===== src/rtl/queue_write_packer.sv =====
// queue_write_packer: packs DATA_IN_WIDTH beats LSB-first into Q_DATA_WIDTH words and
// presents them to a stallable queue through a single holding register.
// Optional build macro QUEUE_WRITE_PACKER_STATS_EN adds word_count / pad_count outputs.
module queue_write_packer #(
  parameter int unsigned Q_DATA_WIDTH  = 128,
  parameter int unsigned DATA_IN_WIDTH = 64
) (
  input  logic                     clk,
  input  logic                     rst,
  input  logic                     in_valid,
  input  logic [DATA_IN_WIDTH-1:0] in_data,
  output logic                     in_ready,
  input  logic                     flush,
  output logic                     flush_busy,
  output logic                     write_en,
  output logic [Q_DATA_WIDTH-1:0]  data_in,
  input  logic                     waitrequest
`ifdef QUEUE_WRITE_PACKER_STATS_EN
  ,
  output logic [15:0]              word_count,
  output logic [15:0]              pad_count
`endif
);

  localparam int unsigned Ratio = Q_DATA_WIDTH / DATA_IN_WIDTH;
  localparam int unsigned LaneW = (Ratio > 1) ? $clog2(Ratio) : 1;
  localparam logic [LaneW-1:0] LastLane = LaneW'(Ratio - 1);

  logic [LaneW-1:0]        lane_q, lane_d;
  logic [Q_DATA_WIDTH-1:0] asm_q, asm_d;
  logic                    hold_valid_q, hold_valid_d;
  logic [Q_DATA_WIDTH-1:0] hold_data_q, hold_data_d;
  logic                    flush_busy_q, flush_busy_d;

  logic                    transfer;
  logic                    hold_free;
  logic                    accept;
  logic                    flush_load;
  logic [Q_DATA_WIDTH-1:0] pad_word;

  // Handshake decode; everything is held quiet while reset is asserted.
  always_comb begin
    transfer   = rst && hold_valid_q && !waitrequest;
    hold_free  = !hold_valid_q || transfer;
    // Last lane can only be accepted if the completed word has somewhere to go.
    in_ready   = rst && !flush_busy_q && !((lane_q == LastLane) && !hold_free);
    accept     = in_valid && in_ready;
    flush_load = flush_busy_q && hold_free;
    write_en   = rst && hold_valid_q;
    data_in    = rst ? hold_data_q : '0;
    flush_busy = flush_busy_q;
  end

  // Partial word with lanes at or above lane_q forced to zero.
  always_comb begin
    pad_word = '0;
    for (int unsigned i = 0; i < Ratio; i++) begin
      if (i < 32'(lane_q)) begin
        pad_word[i*DATA_IN_WIDTH +: DATA_IN_WIDTH] = asm_q[i*DATA_IN_WIDTH +: DATA_IN_WIDTH];
      end
    end
  end

  // Next-state: beat assembly, word hand-off to holding, flush sequencing.
  always_comb begin
    lane_d       = lane_q;
    asm_d        = asm_q;
    hold_valid_d = hold_valid_q && !transfer;
    hold_data_d  = hold_data_q;
    flush_busy_d = flush_busy_q;

    if (accept) begin
      for (int unsigned i = 0; i < Ratio; i++) begin
        if (lane_q == LaneW'(i)) begin
          asm_d[i*DATA_IN_WIDTH +: DATA_IN_WIDTH] = in_data;
        end
      end
      if (lane_q == LastLane) begin
        hold_valid_d = 1'b1;
        hold_data_d  = asm_d;
        asm_d        = '0;
        lane_d       = '0;
      end else begin
        lane_d = lane_q + 1'b1;
      end
    end

    // No beat can be accepted while a flush is pending, so the two loads never collide.
    if (flush_busy_q) begin
      if (flush_load) begin
        hold_valid_d = 1'b1;
        hold_data_d  = pad_word;
        asm_d        = '0;
        lane_d       = '0;
        flush_busy_d = 1'b0;
      end
    end else if (flush && (lane_d != '0)) begin
      flush_busy_d = 1'b1;
    end
  end

  // State registers with synchronous active-low reset.
  always_ff @(posedge clk) begin
    if (!rst) begin
      lane_q       <= '0;
      asm_q        <= '0;
      hold_valid_q <= 1'b0;
      hold_data_q  <= '0;
      flush_busy_q <= 1'b0;
    end else begin
      lane_q       <= lane_d;
      asm_q        <= asm_d;
      hold_valid_q <= hold_valid_d;
      hold_data_q  <= hold_data_d;
      flush_busy_q <= flush_busy_d;
    end
  end

`ifdef QUEUE_WRITE_PACKER_STATS_EN
  logic [15:0] word_count_q, pad_count_q;

  // Free-running wrap-around counters of transfers and padded flush words.
  always_ff @(posedge clk) begin
    if (!rst) begin
      word_count_q <= '0;
      pad_count_q  <= '0;
    end else begin
      if (transfer) word_count_q <= word_count_q + 16'd1;
      if (flush_load) pad_count_q <= pad_count_q + 16'd1;
    end
  end

  assign word_count = word_count_q;
  assign pad_count  = pad_count_q;
`endif

endmodule


===== config.mk =====
export PLATFORM = ihp-sg13g2
export DESIGN_NAME = queue_write_packer
export DESIGN_NICKNAME = d
export VERILOG_FILES = /design/src/rtl/queue_write_packer.sv
export SDC_FILE = /design/constraint.sdc
export NUM_CORES = 1
export LEC_CHECK = 0
export BUFFER_PORTS_ARGS = -buffer_cell sg13g2_buf_4
export CORE_ASPECT_RATIO = 0.9
export CORE_MARGIN = 20
export CORE_UTILIZATION = 45
export CTS_CLUSTER_DIAMETER = 200
export DETAILED_ROUTE_END_ITERATION = 8
export HOLD_SLACK_MARGIN = 0.06
export PLACE_DENSITY = 0.74
export SETUP_SLACK_MARGIN = 0.4
export SYNTH_ARGS = -nofsm -noshare
export SYNTH_HDL_FRONTEND = slang
export SYNTH_SLANG_ARGS = --single-unit

===== constraint.sdc =====
create_clock -name clk -period 0.9 [get_ports clk]
set_input_delay 0.09 -clock clk [delete_from_list [all_inputs] [get_ports clk]]
set_output_delay 0.09 -clock clk [all_outputs]
set_load 0.1 [all_outputs]

== Word level (Yosys, flattened, before mapping) ==
Index checks and enable logic that the tools add are counted.
Widths: inputs -> output; s select.
Storage, ports and cells
  bits in registers: 259
  input port bits: 69
  output and inout port bits: 131
  logic and storage cells: 46
Cells by class
  add/sub/neg operators: 1
  order comparisons: 1
  mux-type cells: 23
  reduce and logical (&&, ||, !) cells: 16
Operator list (number)
  $mux 128: 9
  $mux 64: 3
  $mux 1: 11
  $logic_and 1x1->1: 9
  $logic_not 1->1: 6
  $add 1x1->1 const B: 1
  $logic_or 1x1->1: 1
  $lt 1x1->1 const A: 1

== Longest topological paths before layout ==
Gate-level depths: netlist of the first run.
  depth after elaboration: 12
  gate-level depth with buffers: 7
  gate-level depth less buffers: 3

== Worst setup path before layout of the first run ==
Ideal clock, no wire load.
  kind: register -> output
  start point: register flush_busy_q (netlist: flush_busy)
  end point: output in_ready
  data arrival time: 1.279 ns
  required time: 0.810 ns
  slack: -0.469 ns
  stages on the path, launching flop included: 5
  buffers on the path: 1
  cells stage by stage: dfrbpq_1 buf_4 inv_1 nand2_1 a21oi_1
On the way
  cells in the longest elaborated chain, start to end: 3
Ends and longest elaborated chain
  start, declared: line 33  | logic flush_busy_q, flush_busy_d;
  start signal, assigned: line 115  | flush_busy_q <= flush_busy_d;
  $logic_not 1->1: line 46  | in_ready = rst && !flush_busy_q && !((lane_q == LastLane) && !hold_free);
  $logic_and 1x1->1 (2 in series): line 46
  end, declared: line 12  | output logic in_ready,
Every way passes these cells.

== Final worst setup path of the first run ==
  start point: register hold_valid_q
  end point: register hold_data_q[51]
On the way
  cells in the longest elaborated chain, start to end: 11
  elaborated cells between the ends (all ways): 13
  those cells by class: 3 x mux; 10 x reduce/logical
Ends and longest elaborated chain
  start, declared: line 31  | logic hold_valid_q, hold_valid_d;
  start signal, assigned: line 113  | hold_valid_q <= hold_valid_d;
  $logic_and 1x1->1 (2 in series): line 43  | transfer = rst && hold_valid_q && !waitrequest;
  $logic_or 1x1->1 *: line 44  | hold_free = !hold_valid_q || transfer;
  $logic_not 1->1: line 46
  $logic_and 1x1->1: line 46
  $logic_not 1->1: line 46
  $logic_and 1x1->1: line 46
  $logic_and 1x1->1: line 47  | accept = in_valid && in_ready;
  $mux 128: line 72  | if (accept) begin
  $mux 128: line 90  | if (flush_load) begin
  $mux 128 *: line 89  | if (flush_busy_q) begin
  end signal, assigned: line 114  | hold_data_q <= hold_data_d;
  end, declared: line 32  | logic [Q_DATA_WIDTH-1:0] hold_data_q, hold_data_d;
Mark *: on every way between the ends. The rest lies on a longest branch, timed or not.
A chain may end at the register's enable or synchronous reset.

==> flow_metrics.env, run 1 <==
export IMPL_clock_fmax_ghz=0.850
export IMPL_vias=9706
export IMPL_drv_cap=0
export IMPL_synth_top_area_share=0.587
export IMPL_dp_cells=1439
export IMPL_drv_fanout=1
export IMPL_grt_pass1_wl_um=61200
export IMPL_nFillCells=1016
export IMPL_drc=0
export IMPL_antenna_found_initial=0
export IMPL_switching_share=0.188
export IMPL_synth_top_area_cell="dfrbpq_1"
export IMPL_core_area_um2=35600
export IMPL_max_slew_margin=0.925
export IMPL_period_needed_ns=1.18
export IMPL_hold_path_startpoint="in_valid"
export IMPL_vdd_ir_drop_max_uv=20200
export IMPL_die_x_um=241
export IMPL_setup_tns_ns=-28.22
export IMPL_synth_top_cells_by_count="322 x o21ai_1, 195 x dfrbpq_1, 130 x and2_1"
export IMPL_yosysUniqueCellTypes=19
export IMPL_holdCritPathClass="in2reg"
export IMPL_syn_area_um2=16300
export IMPL_core_rowCount=47
export IMPL_tightest_slew_ns=0.188
export IMPL_initial_core_util=0.458
export IMPL_routed_wl_um=51300
export IMPL_seq_power_share=0.521
export IMPL_synth_ff_type="dfrbpq_1"
export IMPL_numCtsBuffers=49
export IMPL_use_metal3=0.148
export IMPL_synthTopCellsByArea="dfrbpq_1 59%, o21ai_1 18%, and2_1 7.2%, nand4_1 4.3%, nand2_1 2.9%"
export IMPL_boundaryPins=200
export IMPL_path_class="reg2reg"
export IMPL_final_cells=1678
export IMPL_drv_slew=0
export IMPL_clockBufferDepth=3
export IMPL_required_ns=1.14
export IMPL_p_leak_nw=787
export IMPL_dieArea_um2=53000
export IMPL_layout_drive_gt1_share=0.324
export IMPL_antenna_cells=0
export IMPL_reg2reg_from="hold_valid_q"
export IMPL_p_comb_frac=0.138
export IMPL_synthCells=955
export IMPL_fin_util=0.851
export IMPL_power_mw=23.5
export IMPL_cts_tree="done"
export IMPL_portBuffers=199
export IMPL_p_per_area_nw_per_um2=778
export IMPL_ys_warn_count=1
export IMPL_grt_overflow=0
export IMPL_num_tap_cells=0
export IMPL_routabilityCongestion=0.560
export IMPL_grt_busiest_layer="Metal2"
export IMPL_layout_setup_ws_ns=-0.277
export IMPL_clk_latency_ns=0.37
export IMPL_viasPerCell=5.78
export IMPL_power_switching_mw=4.43
export IMPL_yosysMostFrequentCell="o21ai_1"
export IMPL_wire_per_inst_um=30.6
export IMPL_run_status="finished, violations left"
export IMPL_startpoint="hold_valid_q"
export IMPL_yosysSeqAreaShare=0.587
export IMPL_avgSynthCellArea_um2=17.1
export IMPL_cp_max_fo=8
export IMPL_nets=1745
export IMPL_p_int_mw=19.1
export IMPL_synth_seq_cells=195
export IMPL_setup_viol=199
export IMPL_antenna_left=0
export IMPL_multiInputGateArea_um2=5680
export IMPL_use_metal4=0.000664
export IMPL_hold_viol_final=0
export IMPL_critPathCaptureType="flip-flop"
export IMPL_rsz0062_at_grt="true"
export IMPL_drtIter0Drc=663
export IMPL_final_seq_area_um2=9560
export IMPL_htree_levels=5
export IMPL_post_route_period_util=1.31
export IMPL_grt_pass1_vias=8663
export IMPL_clk_pin_slew_ns=0.03
export IMPL_cp_start_kind="flip-flop"
export IMPL_first_pass_iters=5
export IMPL_power_frac_clock=0.341
export IMPL_critPathArrivalTime_ns=1.41
export IMPL_root_buffer="buf_8"
export IMPL_finClkSkew_ns=0.00802
export IMPL_cts_sinks=195
export IMPL_violations="max-fanout violations, negative setup slack"
export IMPL_dp_hpwl_um=29300
export IMPL_cts_hold_buffers=65
export IMPL_use_metal2=0.261
export IMPL_grt_usage=0.0990
export IMPL_chipHeight_um=220
export IMPL_area_growth_pct=85.8
export IMPL_grt_max_degree=17
==> layout make-up <==
| class | count | area share |
|---|---|---|
| clock inverter | 3 | 0.000540 |
| inverter | 67 | 0.0121 |
| sequential | 195 | 0.316 |
| tie | 195 | 0.0468 |
| timing repair buffer | 572 | 0.387 |
| clock buffer | 50 | 0.0499 |
| multi-input combinational | 596 | 0.188 |
==> flip-flops by register name, summed over array words and instances (netlist names) <==
register	cells
flush_busy	1
lane_q	1
hold_data_q	128
asm_q	64
hold_valid_q	1
==> final timing paths <==
| path | to | slack, ns | depth (start not counted) |
|---|---|---|---|
| hold reg to reg | asm_q[58] | 0.30 | 2 |
| setup reg to reg | hold_data_q[51] | -0.28 | 10 |
| setup / recovery | hold_data_q[51] | -0.28 | 10 |
| hold / removal | flush_busy | 0.03 | 4 |
==> routing by layer <==
layer,up-vias,share of wire,wire length (µm)
Metal3,474,0.37,19000
Metal4,2,0.057,2930
Metal5,-,0.000058,3
Metal2,4576,0.57,29300
Metal1,4654,-,-
==> through the flow <==
step	setup slack (ns)	area, µm²	hold WS, ns
3_3_place_gp	-0.0799	22400	0.262
5_1_grt	-0.345	30300	0.0192
2_1_floorplan	-0.139	18900	0.191
4_1_cts	-0.263	26200	0.00440
3_5_place_dp	-0.190	22400	0.265
6_report	-0.277	30300	0.0329
==> worst max-delay path, cell delays in order (launching register included) <==
cell	delay, ns
dfrbpq_2	0.19
and2_2	0.10
buf_8	0.08
buf_1	0.08
buf_8	0.08
buf_8	0.07
buf_16	0.08
buf_16	0.08
buf_16	0.07
o21ai_1	0.12
o21ai_1	0.10
==> what timing repair did <==
item | in CTS | in global routing
pin swaps | 54 | 90
setup endpoints to repair | 326 | 326
setup buffers | 27 | 94
resized for setup | 101 | 239
hold endpoints to repair | 131 | 2
==> power by group through the flow <==
stage / sequential [mW] / combinational, mW / clock [mW]
floorplan: 12.3 / 1.48 / 0
global placement: 12.3 / 2.22 / 0
detailed placement: 12.3 / 2.25 / 0
CTS: 12.2 / 2.70 / 8.03
global route: 12.3 / 3.43 / 8.41
finish: 12.3 / 3.26 / 8.02
==> placed cells by master (no fill, tap or decap), drive strengths merged <==
cell / Yosys / final
nor2: 3 / 3
dlygate4sd3: 0 / 65
nand3b: 1 / 1
o21ai: 322 / 322
dfrbpq: 195 / 195
a21oi: 5 / 5
buf: 96 / 557
tiehi: 1 / 195
or2: 1 / 1
and2: 130 / 130
inv: 67 / 70
nand4: 65 / 65
nor2b: 3 / 3
nand2: 66 / 66
==> cells by family (layout without fill, tap and decap cells) <==
logic type / Yosys count / count (layout) / synth area share
compound gates: 327 / 327 / 0.182
simple gates: 269 / 269 / 0.150
flops: 195 / 195 / 0.587
buf+inv: 163 / 692 / 0.0807
other cells: 1 / 195 / 0.000446
Note: power is estimated with default switching activity, not from simulation.
==> run 2: changes to the inputs <==
--- a/config.mk
+++ b/config.mk
@@ -7,7 +7,7 @@
 export LEC_CHECK = 0
 export BUFFER_PORTS_ARGS = -buffer_cell sg13g2_buf_4
 export CORE_ASPECT_RATIO = 0.9
-export CORE_MARGIN = 20
+export CORE_MARGIN = 22
 export CORE_UTILIZATION = 45
 export CTS_CLUSTER_DIAMETER = 200
 export DETAILED_ROUTE_END_ITERATION = 8
==> run 2 against run 1 <==
Against the previous run:
- the run still ends with max-fanout violations, negative setup slack unresolved
- via count increased by 9.9%
- sequential cell count unchanged
- clock power increased by 2%
- final cell count increased by 3.6%
- global-route usage increased by 2.7 points
- worst hold slack got worse by 0.0045 ns
- sequential share of layout area decreased by 1.4 points
- clock skew increased by 0.00050 ns
- final area increased by 4.6%
- critical path depth unchanged
- sequential power about the same
- die area increased by 3.5%
- critical path type unchanged
- critical endpoint is now hold_data_q[8]
- largest power group unchanged
==> flow_metrics.env, run 2 (synthesis gave the netlist of run 1 again) <==
export IMPL_power_frac_clock=0.338
export IMPL_cts_tree="done"
export IMPL_critPathCaptureType="flip-flop"
export IMPL_reg2reg_from="hold_valid_q"
export IMPL_power_mw=24.2
export IMPL_drc=0
export IMPL_clock_fmax_ghz=0.857
export IMPL_clockBufferDepth=3
export IMPL_multiInputGateArea_um2=5680
export IMPL_critPathMaxStageDelay_ns=0.19
export IMPL_boundaryPins=200
export IMPL_drv_cap=0
export IMPL_cp_num_buf_inv=7
export IMPL_most_common_layout_cells="322 x o21ai_1, 208 x buf_1, 195 x tiehi"
export IMPL_die_x_um=245
export IMPL_holdPathStages=4
export IMPL_holdCritPathClass="in2reg"
export IMPL_power_switching_mw=4.76
export IMPL_drv_slew=0
export IMPL_vias=10700
export IMPL_finClkSkew_ns=0.00852
export IMPL_nFillCells=793
export IMPL_grt_pass1_vias=9776
export IMPL_nets=1805
export IMPL_violations="max-fanout violations, negative setup slack"
export IMPL_largest_register="hold_data_q"
export IMPL_dieArea_um2=54900
export IMPL_clk_latency_ns=0.38
export IMPL_routabilityCongestion=0.549
export IMPL_routed_wl_um=60700
export IMPL_first_pass_iters=5
export IMPL_p_leak_nw=757
export IMPL_r2r_end="hold_data_q[8]"
export IMPL_reg2reg_slack_ns=-0.27
export IMPL_path_class="reg2reg"
export IMPL_placedInstanceArea_um2=22200
export IMPL_viasPerCell=6.14
export IMPL_antenna_left=0
export IMPL_hold_viol_final=0
export IMPL_clk_pin_slew_ns=0.03
export IMPL_rsz0062_at_grt="true"
export IMPL_reg2regPathDepth=10
export IMPL_core_area_um2=35600
export IMPL_seq_power_share=0.506
export IMPL_hold_path_startpoint="in_valid"
export IMPL_final_seq_area_um2=9560
export IMPL_wire_per_inst_um=34.9
export IMPL_grt_usage=0.126
export IMPL_final_common_cell="o21ai_1"
export IMPL_cts_hold_buffers=65
export IMPL_run_status="finished, violations left"
export IMPL_tightest_slew_ns=0.181
export IMPL_drtIter0Drc=1177
export IMPL_dp_hpwl_um=30400
export IMPL_numCtsBuffers=49
export IMPL_path_cells="buf_4 -> buf_8 -> buf_1 -> nand2_2 -> nand3b_1 -> buf_8 -> buf_16 -> buf_16 -> buf_1 -> o21ai_1"
export IMPL_largest_reg_flops=128
export IMPL_cp_start_kind="flip-flop"
export IMPL_fin_util=0.890
export IMPL_core_rowCount=47
export IMPL_setup_viol=208
export IMPL_final_area_um2=31700
export IMPL_required_ns=1.13
export IMPL_grt_max_degree=17
export IMPL_cp_slowest_cell="dfrbpq_2"
export IMPL_post_route_period_util=1.30
export IMPL_drv_fanout=1
export IMPL_top_regs="hold_data_q x128, asm_q x64"
export IMPL_grt_overflow=0
export IMPL_cp_max_fo=6
export IMPL_critPathArrivalTime_ns=1.40
export IMPL_root_buffer="buf_8"
export IMPL_num_tap_cells=0
export IMPL_htree_levels=5
export IMPL_antenna_found_initial=0
export IMPL_dp_cells=1429
export IMPL_worstHoldEndpoint="flush_busy"
export IMPL_chipHeight_um=224
export IMPL_vdd_ir_drop_max_uv=22100
export IMPL_antenna_cells=0
export IMPL_p_per_area_nw_per_um2=765
export IMPL_path_delay_family="buffers and inverters"
export IMPL_layout_setup_ws_ns=-0.267
export IMPL_area_growth_pct=94.4
export IMPL_final_cells=1738
export IMPL_portBuffers=199
export IMPL_p_comb_frac=0.156
export IMPL_cts_sinks=195
export IMPL_p_int_mw=19.5
export IMPL_grt_pass1_wl_um=78500
export IMPL_max_slew_margin=0.928
export IMPL_layout_drive_gt1_share=0.318
export IMPL_switching_share=0.197
export IMPL_initial_core_util=0.458
export IMPL_period_needed_ns=1.17
-- run 2: through the flow --
step	TNS [ns]	hold slack (ns)	worst slack [ns]
after floorplan	-23.69	0.191	-0.139
after global placement	-5.31	0.264	-0.0849
after detailed placement	-10.64	0.265	-0.135
after CTS	-19.74	0.000711	-0.225
after global routing	-41.48	0.0213	-0.301
final	-29.21	0.0284	-0.267
-- run 2: worst register-to-register path, stage delays in order (launching register included) --
cell      delay, ns
dfrbpq_2       0.19
buf_4          0.07
buf_8          0.07
buf_1          0.07
nand2_2        0.04
nand3b_1       0.11
buf_8          0.12
buf_16         0.09
buf_16         0.08
buf_1          0.08
o21ai_1        0.12
-- run 2: what timing repair did --
action | 4_1_cts | 5_1_grt
pin swaps | 111 | 59
endpoints found under the hold margin | 130 | 2
gates resized for setup | 348 | 81
setup buffers | 120 | 71
cloned | 0 | 0
endpoints found under the setup margin | 326 | 326
-- run 2: layer usage --
layer,routed length [µm],GRT usage
Metal5,48,0
Metal4,6350,0.0122
Metal3,21500,0.163
Metal2,32800,0.351
-- run 2: area by class of cell --
class | instances | share of cell area
sequential | 195 | 0.302
tie | 195 | 0.0447
inverter | 67 | 0.0116
clock buffer | 50 | 0.0477
timing repair buffer | 632 | 0.414
multi-input combinational | 596 | 0.179
clock inverter | 3 | 0.000516
-- run 2: worst max-delay path by stage --
stage                       startpoint  cells after the start               to  slack (ns)
after floorplan             flush_busy                      7  hold_data_q[61]       -0.14
after global placement    hold_valid_q                      6  hold_data_q[16]       -0.08
after detailed placement  hold_valid_q                      6  hold_data_q[21]       -0.13
after CTS                 hold_valid_q                      5         in_ready       -0.23
after global routing      hold_valid_q                      9  hold_data_q[81]       -0.30
final                     hold_valid_q                     10   hold_data_q[8]       -0.27
-- run 2: power groups by stage --
stage	clock, mW	sequential [mW]	combinational [mW]
after floorplan	0	12.3	1.48
after global placement	0	12.3	2.17
after detailed placement	0	12.3	2.20
after CTS	7.98	12.2	3.23
after global routing	8.52	12.3	3.93
final	8.18	12.3	3.78
==> run 3: changes to the inputs <==
--- a/config.mk
+++ b/config.mk
@@ -8,12 +8,13 @@
 export BUFFER_PORTS_ARGS = -buffer_cell sg13g2_buf_4
 export CORE_ASPECT_RATIO = 0.9
 export CORE_MARGIN = 22
-export CORE_UTILIZATION = 45
+export CORE_UTILIZATION = 48
 export CTS_CLUSTER_DIAMETER = 200
 export DETAILED_ROUTE_END_ITERATION = 8
 export HOLD_SLACK_MARGIN = 0.06
-export PLACE_DENSITY = 0.74
+export PLACE_DENSITY = 0.78
 export SETUP_SLACK_MARGIN = 0.4
 export SYNTH_ARGS = -nofsm -noshare
 export SYNTH_HDL_FRONTEND = slang
 export SYNTH_SLANG_ARGS = --single-unit
+export TNS_END_PERCENT = 10
==> run 3 against run 2 <==
Against the previous run:
- the flow finishes with violations (negative hold slack, max-fanout violations, negative setup slack)
- setup slack improved by 0.0073 ns
- first-iteration DRC count down 30%
- critical endpoint is now asm_q[19]
- sequential cell count stayed put
- count of clock-buffer cells in the layout unchanged
- critical path depth is 2 lower
- global-route usage is 0.14 points higher
- combinational power is 12% lower
- core utilization is 0.64 points lower
- non-clock buffer count is 159 lower
- clock power fell by 1%
- largest cell class unchanged
- total power decreased by 2.4%
- register-to-register slack hardly changed
==> flow_metrics.env, run 3 (synthesis gave the netlist of run 1 again) <==
export IMPL_layout_setup_ws_ns=-0.260
export IMPL_cts_hold_buffers=64
export IMPL_core_rowCount=46
export IMPL_drtIter0Drc=828
export IMPL_cts_tree="done"
export IMPL_routabilityCongestion=0.565
export IMPL_critPathArrivalTime_ns=1.37
export IMPL_grt_overflow=0
export IMPL_crit_top_cell="buf_8"
export IMPL_path_class="reg2reg"
export IMPL_dp_hpwl_um=30100
export IMPL_area_growth_pct=83.0
export IMPL_largest_register="hold_data_q"
export IMPL_grt_max_degree=17
export IMPL_metal4_length_um=3800
export IMPL_holdCritPathClass="in2reg"
export IMPL_cp_max_fo=8
export IMPL_cts_sinks=195
export IMPL_dieArea_um2=52100
export IMPL_core_area_um2=33700
export IMPL_largest_reg_flops=128
export IMPL_viasPerCell=6.09
export IMPL_tightest_slew_ns=0.188
export IMPL_finClkSkew_ns=0.00631
export IMPL_period_needed_ns=1.16
export IMPL_critPathCaptureType="flip-flop"
export IMPL_grt_usage=0.128
export IMPL_vdd_ir_drop_max_uv=25900
export IMPL_numCtsBuffers=49
export IMPL_chipHeight_um=219
export IMPL_p_leak_nw=715
export IMPL_path_cells="and2_2 -> buf_2 -> buf_8 -> a21oi_2 -> buf_8 -> buf_8 -> buf_16 -> o21ai_1"
export IMPL_run_status="finished, violations left"
export IMPL_route_metal3_wl_um=19500
export IMPL_p_per_area_nw_per_um2=793
export IMPL_pre_cts_slack_ns=-0.230
export IMPL_cp_num_buf_inv=5
export IMPL_num_tap_cells=0
export IMPL_hold_viol_final=1
export IMPL_grt_pass1_wl_um=75200
export IMPL_initial_core_util=0.483
export IMPL_drv_fanout=1
export IMPL_first_pass_iters=5
export IMPL_wire_per_inst_um=33.7
export IMPL_rsz0062_at_grt="true"
export IMPL_clk_latency_ns=0.37
export IMPL_clk_pin_slew_ns=0.03
export IMPL_post_route_period_util=1.29
export IMPL_htree_levels=5
export IMPL_cp_slowest_cell="dfrbpq_2"
export IMPL_nets=1646
export IMPL_grt_pass1_vias=9341
export IMPL_drc=0
export IMPL_path_delay_family="buffers and inverters"
export IMPL_drv_slew=0
export IMPL_power_mw=23.6
export IMPL_clock_fmax_ghz=0.862
export IMPL_vias=9618
export IMPL_most_common_layout_cells="322 x o21ai_1, 195 x tiehi, 188 x dfrbpq_1"
export IMPL_antenna_cells=0
export IMPL_cp_start_kind="flip-flop"
export IMPL_routed_wl_um=53200
export IMPL_antenna_left=0
export IMPL_top_regs="hold_data_q x128, asm_q x64"
export IMPL_required_ns=1.11
export IMPL_setup_tns_ns=-26.56
export IMPL_drv_cap=0
export IMPL_antenna_found_initial=0
export IMPL_max_slew_margin=0.925
export IMPL_boundaryPins=200
export IMPL_clockBufferDepth=3
export IMPL_critPathMaxStageDelay_ns=0.18
export IMPL_violations="negative hold slack, max-fanout violations, negative setup slack"
export IMPL_die_x_um=238
export IMPL_wirelength_metal2_um=29900
export IMPL_layout_drive_gt1_share=0.348
export IMPL_hold_ws_ns=-0.0127
export IMPL_portBuffers=199
export IMPL_root_buffer="buf_8"
export IMPL_final_common_cell="o21ai_1"
export IMPL_setup_viol=205
## run 3: routing by layer
metal | track usage | part of all wire | vias up
Metal1 | - | - | 4456
Metal2 | 0.360 | 0.56 | 4640
Metal3 | 0.168 | 0.37 | 514
Metal4 | 0.00650 | 0.071 | 8
Metal5 | 0 | 0.00039 | -
## run 3: worst paths after layout
check	slack, ns	endpoint	cells after the start	start
max reg2reg	-0.26	asm_q[19]	8	hold_valid_q
min	-0.01	flush_busy	4	flush
max	-0.26	asm_q[19]	8	hold_valid_q
min reg2reg	0.30	asm_q[53]	2	asm_q[53]
## run 3: metrics by stage
| stage | cells | utilization | hold slack [ns] | cell area (µm²) |
|---|---|---|---|---|
| 2_1_floorplan | 1149 | - | 0.191 | 17900 |
| 3_3_place_gp | 1440 | 0.661 | 0.263 | 22300 |
| 3_5_place_dp | 1442 | 0.662 | 0.265 | 22300 |
| 4_1_cts | 1570 | 0.867 | -0.0366 | 29200 |
| 5_1_grt | 1579 | 0.884 | -0.0309 | 29800 |
| 6_report | 1579 | 0.884 | -0.0127 | 29800 |
## run 3: power by group
part	switching, mW	internal [mW]
clock	2.77	5.30
combinational	1.67	1.65
sequential	0.0745	12.2
## run 3: what timing repair did
action	4_1_cts	5_1_grt
endpoints found under the setup margin	326	326
hold endpoints to repair	129	1
resized for setup	413	63
setup buffers	11	9
pin swaps	43	68
## run 3: layout make-up
cell class                      instances  area (µm²)
Clock buffer                           50        1510
Clock inverter                          3        16.3
Fill cell                             828        3910
Inverter                               67         367
Multi-Input combinational cell        596        5670
Sequential cell                       195        9570
Tie cell                              195        1420
Timing Repair Buffer                  473       11300
## run 3: worst register-to-register path, stage delays in order, from the launching register on
cell and delay, ns:
dfrbpq_2 0.18, and2_2 0.14, buf_2 0.10, buf_8 0.07
a21oi_2 0.09, buf_8 0.11, buf_8 0.08, buf_16 0.07
o21ai_1 0.15
